## config.mk

```make
export PLATFORM = asap7
export DESIGN_NAME = qos_vc_tx
export DESIGN_NICKNAME = d
export VERILOG_FILES = /design/src/rtl/qos_vc_tx.sv
export SDC_FILE = /design/constraint.sdc
export NUM_CORES = 1
export LEC_CHECK = 0
export ABC_AREA = 1
export BUFFER_PORTS_ARGS = -buffer_cell BUFx2_ASAP7_75t_R
export CORE_UTILIZATION = 54
export CORNER = BC
export DETAILED_ROUTE_END_ITERATION = 8
export GPL_ROUTABILITY_DRIVEN = 1
export MAX_ROUTING_LAYER = M5
export PLACE_DENSITY = 0.81
export SLEW_MARGIN = 20
export SYNTH_ARGS = -nofsm -noshare
export SYNTH_HDL_FRONTEND = slang
export SYNTH_SLANG_ARGS = --single-unit
```

## constraint.sdc

```tcl
# times in ps, capacitances in fF
create_clock -name clk -period 310 [get_ports clk]
set_clock_uncertainty 5 [all_clocks]
set_input_delay 62 -clock clk [delete_from_list [all_inputs] [get_ports clk]]
set_output_delay 62 -clock clk [all_outputs]
set_load 2 [all_outputs]
```

## src/rtl/qos_vc_tx.sv

```systemverilog
// qos_vc_tx: four-VC transmit stage feeding the QoS receiver, with round-robin issue.
// Optional QoS error counter is enabled by defining QOS_VC_TX_ERR_CNT_EN.
module qos_vc_tx #(
  parameter int DATA_WIDTH     = 4,
  parameter int QUEUE_QUANTITY = 4
) (
  input  logic                  clk,
  input  logic                  rst,
  input  logic                  enb,
  input  logic [DATA_WIDTH-1:0] data_in,
  input  logic [1:0]            vc_in,
  input  logic                  push,
  input  logic [3:0]            pausa_qos,
  input  logic [3:0]            continue_qos,
  input  logic [3:0]            error_full_qos,
  output logic [DATA_WIDTH-1:0] output_tx,
  output logic [1:0]            vc_id,
  output logic                  valid_tx,
  output logic [3:0]            full_tx,
  output logic [3:0]            paused,
  output logic                  idle_tx,
  output logic [7:0]            err_count
);

  localparam int NVC = QUEUE_QUANTITY;

  logic [DATA_WIDTH-1:0] r_mem [NVC][2];
  logic [NVC-1:0]        r_wp;
  logic [NVC-1:0]        r_rp;
  logic [1:0]            r_cnt [NVC];
  logic [NVC-1:0]        r_paused;
  logic [1:0]            r_ptr;
  logic [DATA_WIDTH-1:0] r_out;
  logic [1:0]            r_vc;
  logic                  r_valid;

  logic [NVC-1:0] w_elig;
  logic [NVC-1:0] w_wr;
  logic [NVC-1:0] w_rd;
  logic [NVC-1:0] w_full;
  logic [NVC-1:0] w_empty;
  logic           w_found;
  logic [1:0]     w_gnt;
  logic [1:0]     w_idx;
  logic           w_pop;
  logic           w_push_ok;

  // Per-VC status decoded from the registered occupancy and pause state
  always_comb begin
    w_elig  = '0;
    w_full  = '0;
    w_empty = '0;
    for (int i = 0; i < NVC; i++) begin
      w_full[i]  = (r_cnt[i] == 2'd2);
      w_empty[i] = (r_cnt[i] == 2'd0);
      w_elig[i]  = !w_empty[i] && !r_paused[i];
    end
  end

  // Round-robin search starting one past the last granted VC
  always_comb begin
    w_found = 1'b0;
    w_gnt   = r_ptr;
    w_idx   = '0;
    for (int k = 1; k <= NVC; k++) begin
      w_idx = r_ptr + 2'(k);
      if (!w_found && w_elig[w_idx]) begin
        w_found = 1'b1;
        w_gnt   = w_idx;
      end
    end
  end

  assign w_pop = enb && w_found;

  // A push to a full buffer only lands when that buffer pops on the same edge
  always_comb begin
    w_push_ok = enb && push &&
                (!w_full[vc_in] || (w_pop && (w_gnt == vc_in)));
    w_wr = '0;
    w_rd = '0;
    for (int i = 0; i < NVC; i++) begin
      w_wr[i] = w_push_ok && (vc_in == 2'(i));
      w_rd[i] = w_pop && (w_gnt == 2'(i));
    end
  end

  // Holding buffers: two-entry FIFO per VC with toggle pointers
  always_ff @(posedge clk or negedge rst) begin
    if (!rst) begin
      r_wp <= '0;
      r_rp <= '0;
      for (int i = 0; i < NVC; i++) begin
        r_cnt[i]    <= '0;
        r_mem[i][0] <= '0;
        r_mem[i][1] <= '0;
      end
    end else begin
      for (int i = 0; i < NVC; i++) begin
        if (w_wr[i]) begin
          r_mem[i][r_wp[i]] <= data_in;
          r_wp[i]           <= ~r_wp[i];
        end
        if (w_rd[i]) begin
          r_rp[i] <= ~r_rp[i];
        end
        case ({w_wr[i], w_rd[i]})
          2'b10:   r_cnt[i] <= r_cnt[i] + 2'd1;
          2'b01:   r_cnt[i] <= r_cnt[i] - 2'd1;
          default: r_cnt[i] <= r_cnt[i];
        endcase
      end
    end
  end

  // Pause state: pause or overflow report sets, resume clears, set dominates
  always_ff @(posedge clk or negedge rst) begin
    if (!rst) begin
      r_paused <= '0;
    end else if (enb) begin
      for (int i = 0; i < NVC; i++) begin
        if (pausa_qos[i] || error_full_qos[i]) begin
          r_paused[i] <= 1'b1;
        end else if (continue_qos[i]) begin
          r_paused[i] <= 1'b0;
        end
      end
    end
  end

  // Issue register: word, VC and valid, plus the round-robin pointer
  always_ff @(posedge clk or negedge rst) begin
    if (!rst) begin
      r_out   <= '0;
      r_vc    <= '0;
      r_valid <= 1'b0;
      r_ptr   <= 2'd3;
    end else if (w_pop) begin
      r_out   <= r_mem[w_gnt][r_rp[w_gnt]];
      r_vc    <= w_gnt;
      r_valid <= 1'b1;
      r_ptr   <= w_gnt;
    end else begin
      r_valid <= 1'b0;
    end
  end

`ifdef QOS_VC_TX_ERR_CNT_EN
  logic [7:0] r_err;
  logic [2:0] w_pc;
  logic [8:0] w_sum;

  // Number of VCs reporting overflow this cycle, added to the count
  always_comb begin
    w_pc  = 3'(error_full_qos[0]) + 3'(error_full_qos[1]) +
            3'(error_full_qos[2]) + 3'(error_full_qos[3]);
    w_sum = {1'b0, r_err} + 9'(w_pc);
  end

  // Saturating error counter
  always_ff @(posedge clk or negedge rst) begin
    if (!rst) begin
      r_err <= '0;
    end else if (enb) begin
      r_err <= w_sum[8] ? 8'hFF : w_sum[7:0];
    end
  end

  assign err_count = r_err;
`else
  assign err_count = '0;
`endif

  assign output_tx = r_out;
  assign vc_id     = r_vc;
  assign valid_tx  = r_valid;
  assign full_tx   = w_full;
  assign paused    = r_paused;
  assign idle_tx   = (&w_empty) && !r_valid;

endmodule

```

Yosys cells after proc, flatten, opt, wreduce, memory -nomap -nowiden
Cells that the tools add are included.
{"block": "op_classes", "n_addsub": 11, "n_lt_le_gt_ge": 16, "n_eq_ne": 19, "n_mux": 51, "n_bitwise": 14, "n_reduce_logical": 61}
{"op": "8-bit bitwise mux", "n": 4}
{"op": "4-bit 2-to-1 mux", "n": 7}
{"op": "2-bit == test, second input constant", "n": 12}
{"op": "1-bit logical AND", "n": 24}
{"op": "1-bit 2-to-1 mux", "n": 19}
{"op": "2-bit by 3-bit < comparator with 1-bit output, second input constant", "n": 6}
{"op": "8-bit binary-select mux with 2-bit select", "n": 1}
{"op": "4-bit demux with 1-bit select", "n": 4}
{"op": "8-bit 2-to-1 mux", "n": 2}
{"op": "2-bit one-hot mux with 2 select lines", "n": 4}
{"op": "2-bit nonzero test", "n": 8}
{"op": "1-bit logical NOT", "n": 13}
{"op": "1-bit binary-select mux with 2-bit select", "n": 6}
{"op": "2-bit by 1-bit == test with 1-bit output, second input constant", "n": 6}
{"op": "2-bit logical NOT", "n": 6}
{"op": "2-bit by 1-bit adder with 2-bit output, second input constant", "n": 5}
{"op": "2-bit greater-or-equal comparator, second input constant", "n": 5}
{"op": "1-bit inverter with 2-bit output", "n": 5}
{"op": "2-bit by 1-bit < comparator with 1-bit output, second input constant", "n": 4}
{"op": "2-bit 2-to-1 mux", "n": 4}
{"op": "1-bit inverter", "n": 8}
{"op": "2-bit AND reduction", "n": 4}
{"op": "2-bit by 1-bit subtractor with 2-bit output, second input constant", "n": 4}
{"op": "1-bit logical OR", "n": 5}
{"op": "5 further kinds", "n": 6}
{"block": "totals", "regBits": 61, "out_inout_bits": 24}

Logic depth before layout (Yosys ltp)
Gate-level depths: netlist of run 1.
{"block": "depth", "word_depth": 22, "mapped_depth": 15, "ltp_nobuf": 14}

Worst setup path after synthesis of run 1
Ideal clock, no wire load.
{"block": "synth_path", "kind": "flip-flop to flip-flop", "startpoint": "reg r_ptr[0]", "endpoint": "reg r_mem[20] (netlist name)", "t_arrival_ps": 290.7, "required_time_ps": 289.3, "setup_slack_ps": -1.4, "stages_incl_launch_ff": 15, "n_path_buf": 1, "cell_sequence": "DFFASRHQNx1 > BUFx12f > AOI21x1 > OAI21x1 > NAND2x2 > NAND2x2 > NAND3x1 > AOI21x1 > OAI21x1 > OAI21x1 > NAND2x2 > NOR2x2 > NAND2x2 > NAND2x1 > OAI21x1"}
{"block": "synth_between", "elab_chain_len": 18, "word_cells_on_any_way": 31, "classes_between": "3 x add/sub; 1 x eq/ne; 16 x mux; 11 x reduce/logical"}
{"element": "start: declaration", "line_no": "32", "text": "logic [1:0] r_ptr;"}
{"element": "start signal: assignment", "line_no": "142", "text": "r_ptr <= w_gnt;"}
{"element": "2-bit by 1-bit adder with 2-bit output", "line_no": "66", "text": "w_idx = r_ptr + 2'(k);"}
{"element": "1-bit binary-select mux with 2-bit select", "line_no": "67", "text": "if (!w_found && w_elig[w_idx]) begin"}
{"element": "1-bit 2-to-1 mux (not written as such)", "line_no": "67"}
{"element": "1-bit 2-to-1 mux", "line_no": "67"}
{"element": "1-bit logical NOT", "line_no": "67"}
{"element": "1-bit logical AND", "line_no": "67"}
{"element": "1-bit 2-to-1 mux", "line_no": "67"}
{"element": "1-bit logical NOT", "line_no": "67"}
{"element": "[... 2 more ...]"}
{"element": "1-bit logical NOT", "line_no": "67"}
{"element": "1-bit logical AND", "line_no": "67"}
{"element": "2-bit 2-to-1 mux / 1-bit 2-to-1 mux (equally long branches)", "line_no": "67"}
{"element": "2-bit == test / 1-bit logical AND (equally long branches)", "line_no": "79, 74"}
{"element": "1-bit logical AND (*)", "line_no": "79", "text": "(!w_full[vc_in] || (w_pop && (w_gnt == vc_in)));"}
{"element": "1-bit logical OR (*)", "line_no": "79"}
{"element": "1-bit logical AND (*)", "line_no": "78", "text": "w_push_ok = enb && push &&"}
{"element": "1-bit logical AND (*)", "line_no": "83", "text": "w_wr[i] = w_push_ok && (vc_in == 2'(i));"}
{"element": "end signal: indexed assignment", "line_no": "101", "text": "r_mem[i][r_wp[i]] <= data_in;"}
{"element": "end: declaration", "line_no": "27", "text": "logic [DATA_WIDTH-1:0] r_mem [NVC][2];"}
Every way passes the cells marked *; elsewhere a longest branch is shown, timed or not. The select of a mux whose other input is x is not followed.
A chain may end at the register's enable or synchronous reset.

Worst setup path in the final report of run 1
{"block": "layout_path", "startpoint": "reg r_ptr[0]", "endpoint": "reg r_out[2], in the netlist output_tx[2]"}
{"block": "layout_between", "elab_chain_len": 20, "word_cells_on_any_way": 36, "classes_between": "3 x add/sub; 24 x mux; 2 x bitwise; 7 x reduce/logical"}
{"element": "2-bit by 1-bit adder with 2-bit output", "line_no": "66"}
{"element": "1-bit binary-select mux with 2-bit select", "line_no": "67"}
{"element": "1-bit 2-to-1 mux (not written as such)", "line_no": "67"}
{"element": "1-bit 2-to-1 mux", "line_no": "67"}
{"element": "1-bit logical NOT", "line_no": "67"}
{"element": "1-bit logical AND", "line_no": "67"}
{"element": "1-bit 2-to-1 mux", "line_no": "67"}
{"element": "1-bit logical NOT", "line_no": "67"}
{"element": "1-bit logical AND", "line_no": "67"}
{"element": "1-bit 2-to-1 mux", "line_no": "67"}
{"element": "1-bit logical NOT", "line_no": "67"}
{"element": "1-bit logical AND", "line_no": "67"}
{"element": "2-bit 2-to-1 mux", "line_no": "67"}
{"element": "2-bit inverter with 3-bit output (not written as such)", "line_no": "139", "text": "r_out <= r_mem[w_gnt][r_rp[w_gnt]];"}
{"element": "8-bit binary-select mux with 2-bit select", "line_no": "139"}
{"element": "8-bit 2-to-1 mux (not written as such) (2 in series)", "line_no": "139"}
{"element": "4-bit 2-to-1 mux (not written as such) (3 in series)", "line_no": "139"}
{"element": "end signal: assignment", "line_no": "139"}
{"element": "end: declaration", "line_no": "33", "text": "logic [DATA_WIDTH-1:0] r_out;"}
Parallel ways exist; a longest one is shown, timed or not. The select of a mux whose other input is x is not followed.

==> results.md, run 1 <==
* CTS tree: built
* Slew Limit Fails at 0
* Most common cell on crit path: OAI21x1
* RSZ-0062 raised after global routing: yes
* Setup TNS at 0 ps
* CTS Buf Count at 9
* Largest net degree at the start of global routing at 37
* Async S/R FF share, synth at 1.00
* Synth cell types at 34
* Drt pass-1 iters at 3
* Cell Area, Synth at 59.9 sq um
* Sw frac at 0.444
* CP max FO at 13
* Die width at 12.5 microns
* Final HPWL DP at 871 microns
* Row count at 38
* Final GP Congestion at 0.594
* Post-DRT Antenna Nets at 0
* Sequential share of power at 0.218
* Worst Setup Start Kind: flop
* F_max at 3250 MHz
* Leakage at 37.8 nW
* Die ar. at 157 sq um
* Cell-internal power at 1.53 mW
* Critical Path Max Stage Delay at 45 ps
* Top cell type's share of synthesized area at 0.386
* Worst reg-to-reg setup slack at 2 ps
* CP arrival at 343 ps
* Leading post-synthesis cells by cell area: DFFASRHQNx1 39%, OAI21x1 12%, AO21x1 7.0%
* Core area at 107 sq um
* Most frequent cell after synthesis: DFFASRHQNx1
* Most frequent cells after synthesis: 61 x DFFASRHQNx1, 60 x INVx1, 60 x OAI21x1
* Placed cell area at 68.7 sq um
* CTS sink cnt at 61
* Total track usage at 0.119
* Vias post-DR at 4191
* Max-Cap Viols at 0
* Worst-path clk slew at 23 ps
* Post-layout minimum cycle time at 308 ps
* Hold_buf cts at 0
* Diodes inserted at 0
* Max H-tree Level at 3
* Min-Delay Path Depth at 3
* Input/output buffers at 37
* Layout overhead on the synthesized area at 23.2%
* Top FF cell, synth: DFFASRHQNx1
* Clock Tree Root: BUFx2
* Post-route cell area at 73.8 sq um
* First-pass GRT wire length at 1810 microns
* Reg2Reg Depth at 14
* Hold Path End: paused[3]$_DFFE_PN0P_
* Drt total wl at 1130 microns
* DR vias/cell at 6.26
* Initial Utilization at 0.557
* Worst EP required at 345 ps
* Min-Delay Path Class: in2reg
* CTS max path bufs at 2
* CP Capture Type: flop
* Yosys Warn Count at 1
* Endpoints failing setup at 0
* Status: finished, final reports clean
* Area leader, netlist: DFFASRHQNx1
* Slew @ Worst Pin at 123 ps
* Critical R2R Capture: output_tx[2]$_DFFE_PN0P_
* Final period util at 0.993
* Share of cells above drive strength 1 at 0.287
* # nets final at 610
* Comb pwr share at 0.689
* Global route overflow at 0
* DIE HEIGHT at 12.5 microns
* #FFs+latches synth at 61
* Slew HR at 0.617
* Cells along the critical path: BUFx6f -> INVx4 -> AOI21x1 -> NOR2x1 -> NOR2x1 -> AOI21x1 -> OAI21x1 -> BUFx3 -> NAND2x2 -> BUFx4f -> AO21x1 -> OAI21x1 -> AND3x1 -> OAI21x1
* Cell count after synthesis at 431
* Seq/Total Area, Yosys at 0.386
* HP Start: error_full_qos[3]
* Worst skew pair latency at 46 ps
* Worst path slowest cell: DFFASRHQNx1
* Origin of the critical flop-to-flop path: r_ptr[0]$_DFFE_PN1P_
* DR iter-0 viols at 33
* Via count of the first global-routing pass at 3851
* Final hold viol count at 0
* Maximum vdd drop at 16.8 mV
* Setup CP Type: reg2reg
* Residual DRC count at 0
* Clock Power Share at 0.092
* Ports at 46
* Power density over cell area at 37300 mW/mm^2
* WL/cell at 1.68 microns
* Mean Syn Cell Area at 0.139 sq um
* Switch Pwr at 1.22 mW
## cells in the final DEF (no fill, tap or decap), drive strengths merged
cell	n
AND2	10
AND3	12
AO21	48
AO221	1
AO32	1
AOI21	21
AOI211	6
BUF	111
DFFASRHQN	61
INV	66
NAND2	49
NAND3	10
NOR2	30
NOR3	2
OA21	4
OA22	1
OAI21	60
OAI22	5
OR3	1
OR4	1
TIEHI	61
TIELO	8
XNOR2	6
XOR2	18
## power by group through the flow
stage,registers [mW],logic [mW],clock network [mW]
after floorplan,0.621,1.52,0
after global placement,0.606,1.76,0
after detailed placement,0.610,1.78,0
after CTS,0.601,1.79,0.255
after global routing,0.609,1.97,0.266
final,0.601,1.90,0.254
## sequential cells by signal, summed over array words and instances (netlist names)
| register | count |
|---|---|
| r_rp | 4 |
| r_cnt | 8 |
| output_tx | 4 |
| r_ptr | 2 |
| r_mem | 32 |
| paused | 4 |
| r_wp | 4 |
| vc_id | 2 |
| valid_tx | 1 |
## final cells by class
cell class | instances | area [sq um]
inverters | 65 | 2.97
tie cells | 69 | 3.02
flip-flops and latches | 61 | 23.1
clock buffers | 15 | 1.84
multi-input cells | 286 | 32.4
fillers | 555 | 33.7
well taps | 76 | 2.22
repair buffers | 96 | 8.21
clock inverters | 1 | 0.0729
## metrics by stage
stage                     utilization  setup slack (ps)  hold slack [ps]  power [mW]  std cells
after floorplan                     -            -0.902             31.2        2.14        498
after global placement          0.639              3.84             42.3        2.37        621
after detailed placement        0.639             -1.60             41.8        2.39        621
after CTS                       0.659             0.486             20.0        2.65        639
after global routing            0.687             -5.25             17.0        2.85        669
final                           0.687              2.20             21.1        2.75        669
## worst max-delay path, delay by kind of cell, from the launching register on
kind            cells  cell delay (ps)
compound gates      6              100
buf+inv             4               72
flops               1               45
simple gates        4               75
## cells by family after synthesis
logic type | share of synthesized area
AND/OR/NAND/NOR | 0.199
AO/OA/AOI/OAI | 0.271
XOR/XNOR | 0.0655
flip-flops | 0.386
buffers and inverters | 0.0767
other | 0.00146
## repair_timing
| item | 4_1_cts | 5_1_grt |
|---|---|---|
| setup buffers | 2 | 30 |
| setup endpoints to repair | 21 | 37 |
| pin swaps | 5 | 20 |
| resized for setup | 2 | 6 |
## how the worst max path moves through the flow
stage / start / to / depth (start not counted)
after floorplan: r_ptr[0]$_DFFE_PN1P_ / r_cnt[3]$_DFFE_PN0P_ / 13
after global placement: r_ptr[0]$_DFFE_PN1P_ / r_mem[27]$_DFFE_PN0P_ / 14
after detailed placement: r_ptr[0]$_DFFE_PN1P_ / r_mem[20]$_DFFE_PN0P_ / 14
after CTS: r_ptr[0]$_DFFE_PN1P_ / r_mem[22]$_DFFE_PN0P_ / 15
after global routing: r_ptr[0]$_DFFE_PN1P_ / r_cnt[7]$_DFFE_PN0P_ / 15
final: r_ptr[0]$_DFFE_PN1P_ / output_tx[2]$_DFFE_PN0P_ / 14
## per-layer routing
metal | share of wire | GRT usage | up-vias | wire, microns
M1 | - | - | 1638 | -
M5 | 0.028 | 0.0267 | 0 | 31
M7 | 0 | - | - | 0
M6 | 0 | - | 0 | 0
M2 | 0.35 | 0.200 | 2311 | 393
M4 | 0.087 | 0.0250 | 38 | 98
M3 | 0.54 | 0.195 | 204 | 603
Power figures use the tool's default switching activity.
==> run 2, diff against run 1 <==
--- a/config.mk
+++ b/config.mk
@@ -12,7 +12,7 @@
 export DETAILED_ROUTE_END_ITERATION = 8
 export GPL_ROUTABILITY_DRIVEN = 1
 export MAX_ROUTING_LAYER = M5
-export PLACE_DENSITY = 0.81
+export PLACE_DENSITY = 0.74
 export SLEW_MARGIN = 20
 export SYNTH_ARGS = -nofsm -noshare
 export SYNTH_HDL_FRONTEND = slang
==> run 2 against run 1 <==
Effect of this change:
- flip-flop and latch count is the same
- critical path depth unchanged
- die area unchanged
- sequential share of layout area fell by 0.49 points
- non-clock buffer count up 12
- via count is 1.1% higher
- global-route usage is 0.42 points higher
==> results.md, run 2 (synthesized netlist as in run 1, its figures left out) <==
* Worst Setup Start Kind: flop
* Biggest regs: r_mem x32, r_cnt x8
* Setup WS post-layout at 1.19 ps
* Setup TNS at 0 ps
* CTS Buf Count at 9
* Input/output buffers at 37
* Status: finished, final reports clean
* CP max FO at 7
* CP arrival at 337 ps
* DIE HEIGHT at 12.5 microns
* DR iter-0 viols at 52
* Final hold viol count at 0
* Global route overflow at 0
* Origin of the critical flop-to-flop path: r_ptr[0]$_DFFE_PN1P_
* M3 wire len at 612 microns
* Most frequent cells in the layout: 62 x BUFx3, 61 x DFFASRHQNx1, 61 x TIEHIx1, 60 x OAI21x1, 58 x INVx1
* Largest net degree at the start of global routing at 46
* Initial Utilization at 0.557
* Maximum vdd drop at 13.1 mV
* Drt total wl at 1150 microns
* CTS sink cnt at 61
* Min-Delay Path Class: in2async
* Drt pass-1 iters at 3
* DR vias/cell at 6.22
* CTS max path bufs at 2
* CP Capture Point: r_wp[0]$_DFFE_PN0P_
* Final GP Congestion at 0.583
* Worst-path clk slew at 24 ps
* Slew @ Worst Pin at 134 ps
* M4 WL at 98 microns
* WL/cell at 1.69 microns
* Worst EP required at 338 ps
* Final period util at 0.996
* Reg2Reg Depth at 14
* Die ar. at 157 sq um
* Highest metal used: M5
* Final HPWL DP at 889 microns
* Residual DRC count at 0
* Leakage at 39.6 nW
* Slew HR at 0.580
* Power density over cell area at 37300 mW/mm^2
* Origin of the worst setup path: r_ptr[0]$_DFFE_PN1P_
* Clock Tree Root: BUFx2
* RSZ-0062 raised after global routing: yes
* # nets final at 622
* Diodes inserted at 0
* Layout overhead on the synthesized area at 25.1%
* Max-Cap Viols at 0
* Number of fill cells at 613
* Setup CP Type: reg2reg
* Worst skew pair latency at 46 ps
* Commonest non-fill, non-tap cell in the layout: BUFx3
* Total track usage at 0.124
* Post-DRT Antenna Nets at 0
* Slew Limit Fails at 0
* Endpoints failing setup at 0
* Critical R2R Capture: r_wp[0]$_DFFE_PN0P_
* CTS tree: built
* Hold_buf cts at 0
* Die width at 12.5 microns
* CP Capture Type: flop
* Via count of the first global-routing pass at 3956
* Post-layout minimum cycle time at 309 ps
* Ports at 46
* Core area at 107 sq um
* First-pass GRT wire length at 1870 microns
* Worst reg-to-reg setup slack at 1 ps
* Share of cells above drive strength 1 at 0.307
* Row count at 38
* Max H-tree Level at 3
* F_max at 3240 MHz
* Worst slack at placement at -1.84 ps
* WL M2 at 405 microns
* Biggest register: r_mem
* Vias post-DR at 4237
* Max reg flops at 32
run 2: changes by cell type in the layout (fill, tap and decap cells not counted), moves of 2 or more:
cell / previous run / this run
BUFx6f: 5 / 8
AND3x1: 11 / 9
AND2x4: 1 / 3
AND3x2: 0 / 2
AND2x2: 9 / 7
BUFx12: 4 / 1
INVx4: 1 / 3
BUFx3: 52 / 62
BUFx8: 1 / 3
run 2: cell type report:
cell class	count	area (sq um)	area share
clock buffer	14	1.49	0.0198
clock inverter	2	0.160	0.00214
timing repair buffer	108	9.40	0.125
inverter	65	3.00	0.0401
tap	76	2.22	0.0296
tie	69	3.02	0.0403
sequential	61	23.1	0.308
multi-input combinational	286	32.6	0.434
run 2: worst min path at each step:
stage	end	slack, ps	cells after the start
CTS	paused[1]$_DFFE_PN0P_	14	1
global placement	r_mem[16]$_DFFE_PN0P_	42	2
detailed placement	r_mem[16]$_DFFE_PN0P_	42	2
floorplan	r_ptr[0]$_DFFE_PN1P_	31	0
finish	paused[1]$_DFFE_PN0P_	14	1
global route	paused[1]$_DFFE_PN0P_	12	1
run 2: report_power, final:
part	internal, mW	total (mW)	switching (mW)
Sequential	0.510	0.603	0.0927
Combinational	0.922	1.97	1.05
Clock	0.111	0.223	0.112
run 2: worst max-delay path, cell delays in order (launching register included):
cell and delay, ps:
DFFASRHQNx1 54, BUFx3 21, INVx4 10, AOI21x1 12, NOR2x1 15, BUFx3 16
NOR2x1 8, AND3x4 22, NOR2x2 11, XOR2x1 18, OAI21x1 11, NAND2x2 24
NOR2x2 20, BUFx3 21, XOR2x2 24
run 2: timing repair:
item,4_1_cts,5_1_grt
pin swaps,12,46
setup endpoints to repair,35,46
setup buffers,8,17
gates cloned,0,1
resized for setup,0,16
run 2: layer usage:
layer	vias to the layer above	global-route usage
M2	2323	0.211
M7	-	-
M5	0	0.0291
M4	40	0.0242
M1	1660	-
M6	0	-
M3	214	0.198
run 2: stage by stage:
stage,area [sq um],power (mW),hold slack (ps),instances,util
detailed placement,70.4,2.47,41.6,639,0.655
global route,75.0,2.90,12.1,681,0.698
global placement,70.4,2.45,41.8,639,0.655
CTS,72.9,2.75,13.9,663,0.678
floorplan,63.0,2.14,31.2,498,-
finish,75.0,2.79,14.1,681,0.698
==> run 3, diff against run 2 <==
--- a/config.mk
+++ b/config.mk
@@ -7,6 +7,7 @@
 export LEC_CHECK = 0
 export ABC_AREA = 1
 export BUFFER_PORTS_ARGS = -buffer_cell BUFx2_ASAP7_75t_R
+export CORE_MARGIN = 3
 export CORE_UTILIZATION = 54
 export CORNER = BC
 export DETAILED_ROUTE_END_ITERATION = 8
==> run 3 against run 2 <==
Effect of this change:
- setup slack gained 4.1 ps
- flip-flop and latch count is the same
- combinational power shrank 4%
- via count shrank 2.1%
- non-clock buffer count shrank 16
- sequential share of layout area grew 0.82 points
- critical path type unchanged
==> results.md, run 3 (synthesized netlist as in run 1, its figures left out) <==
* Power density over cell area at 37300 mW/mm^2
* Input/output buffers at 37
* First-pass GRT wire length at 1990 microns
* Worst EP required at 338 ps
* Min-Delay Path Class: in2async
* Drt total wl at 1240 microns
* CTS tree: built
* Setup WS post-layout at 5.31 ps
* Most frequent cells in the layout: 61 x DFFASRHQNx1, 61 x TIEHIx1, 60 x INVx1, 60 x OAI21x1
* Hold_buf cts at 0
* CTS Buf Count at 9
* Max-Cap Viols at 0
* Ports at 46
* Final period util at 0.983
* WL/cell at 1.86 microns
* Diodes inserted at 0
* Share of cells above drive strength 1 at 0.277
* Placed cell area at 70.7 sq um
* Largest net degree at the start of global routing at 47
* Residual DRC count at 0
* Post-layout minimum cycle time at 305 ps
* Worst-path clk slew at 24 ps
* Slew Limit Fails at 0
* Total track usage at 0.0709
* # nets final at 606
* Final HPWL DP at 1010 microns
* Global route overflow at 0
* Maximum vdd drop at 12.2 mV
* Initial Utilization at 0.557
* RSZ-0062 raised after global routing: yes
* DIE HEIGHT at 16.5 microns
* Row count at 38
* CTS sink cnt at 61
* Worst slack at placement at -4.28 ps
* Via count of the first global-routing pass at 4018
* Post-route cell area at 73.0 sq um
* DR vias/cell at 6.24
* Die ar. at 273 sq um
* Final hold viol count at 0
* Leakage at 37.1 nW
* Biggest regs: r_mem x32, r_cnt x8
* Final GP Congestion at 0.617
* Clock Tree Root: BUFx2
* Die width at 16.5 microns
* Worst Setup Start Kind: flop
* Total Power at 2.72 mW
* CP max FO at 6
* Status: finished, final reports clean
* CTS max path bufs at 2
* Worst skew pair latency at 46 ps
* Slew HR at 0.745
* Post-DRT Antenna Nets at 0
* Setup CP Type: reg2reg
* Core area at 107 sq um
* DR iter-0 viols at 88
* CP Capture Type: flop
* Max reg flops at 32
* Biggest register: r_mem
* CP arrival at 332 ps
* Slew @ Worst Pin at 81.7 ps
* Endpoints failing setup at 0
* F_max at 3280 MHz
* Drt pass-1 iters at 4
* Layout overhead on the synthesized area at 21.9%
* Max H-tree Level at 3
* Vias post-DR at 4146
[run 3: metrics by stage]
step / utilization / hold WS (ps) / instances / TNS (ps)
after floorplan: - / 31.2 / 498 / -3.22
after global placement: 0.658 / 41.6 / 642 / 0
after detailed placement: 0.658 / 41.8 / 642 / -13.4
after CTS: 0.673 / 14.4 / 658 / 0
after global routing: 0.679 / 10.7 / 664 / -18.8
final: 0.679 / 13.8 / 664 / 0
[run 3: worst paths after layout]
path                                        from               endpoint  slack, ps  depth (start not counted)
setup / recovery            r_ptr[0]$_DFFE_PN1P_   r_cnt[3]$_DFFE_PN0P_          5                         15
hold / removal                               rst   r_cnt[3]$_DFFE_PN0P_         14                          1
setup reg to reg            r_ptr[0]$_DFFE_PN1P_   r_cnt[3]$_DFFE_PN0P_          5                         15
hold reg to reg            paused[0]$_DFFE_PN0P_  paused[0]$_DFFE_PN0P_         42                          1
max in group asynchronous                    rst  r_mem[31]$_DFFE_PN0P_        224                          2
min in group clk               error_full_qos[2]  paused[2]$_DFFE_PN0P_         21                          3
[run 3: repair_timing]
action	CTS	global route
resized for setup	0	5
pin swaps	0	17
setup buffers	1	6
setup endpoints to repair	24	22
[run 3: critical path, cell delays in order (launching register included)]
cell and delay [ps]:
DFFASRHQNx1 49, BUFx6f 18, XOR2x2 29, INVx2 9, OAI21x1 11, AND2x4 22, AOI21x1 12, NOR2x2 13
XOR2x2 27, NAND2x1 7, AOI21x1 23, BUFx3 20, NAND3x1 8, NAND2x1 15, INVx1 10, OAI21x1 10
[run 3: cell type report]
class | instances | area, sq um
multi-input combinational | 286 | 32.3
inverter | 65 | 2.96
fill | 598 | 34.5
timing repair buffer | 92 | 7.92
clock inverter | 2 | 0.175
tie | 69 | 3.02
sequential | 61 | 23.1
clock buffer | 13 | 1.37
tap | 76 | 2.22
[run 3: metal layers]
metal | vias to the layer above | wire length [microns] | global-route usage
M2 | 2292 | 453 | 0.114
M7 | - | 0 | -
M4 | 31 | 91 | 0.0157
M3 | 192 | 643 | 0.114
M1 | 1631 | - | -
M5 | 0 | 48 | 0.0199
M6 | 0 | 0 | -
[run 3: power by group]
part / total, mW / internal, mW / switching, mW
logic: 1.90 / 0.875 / 1.03
registers: 0.599 / 0.510 / 0.0892
clock network: 0.217 / 0.105 / 0.112
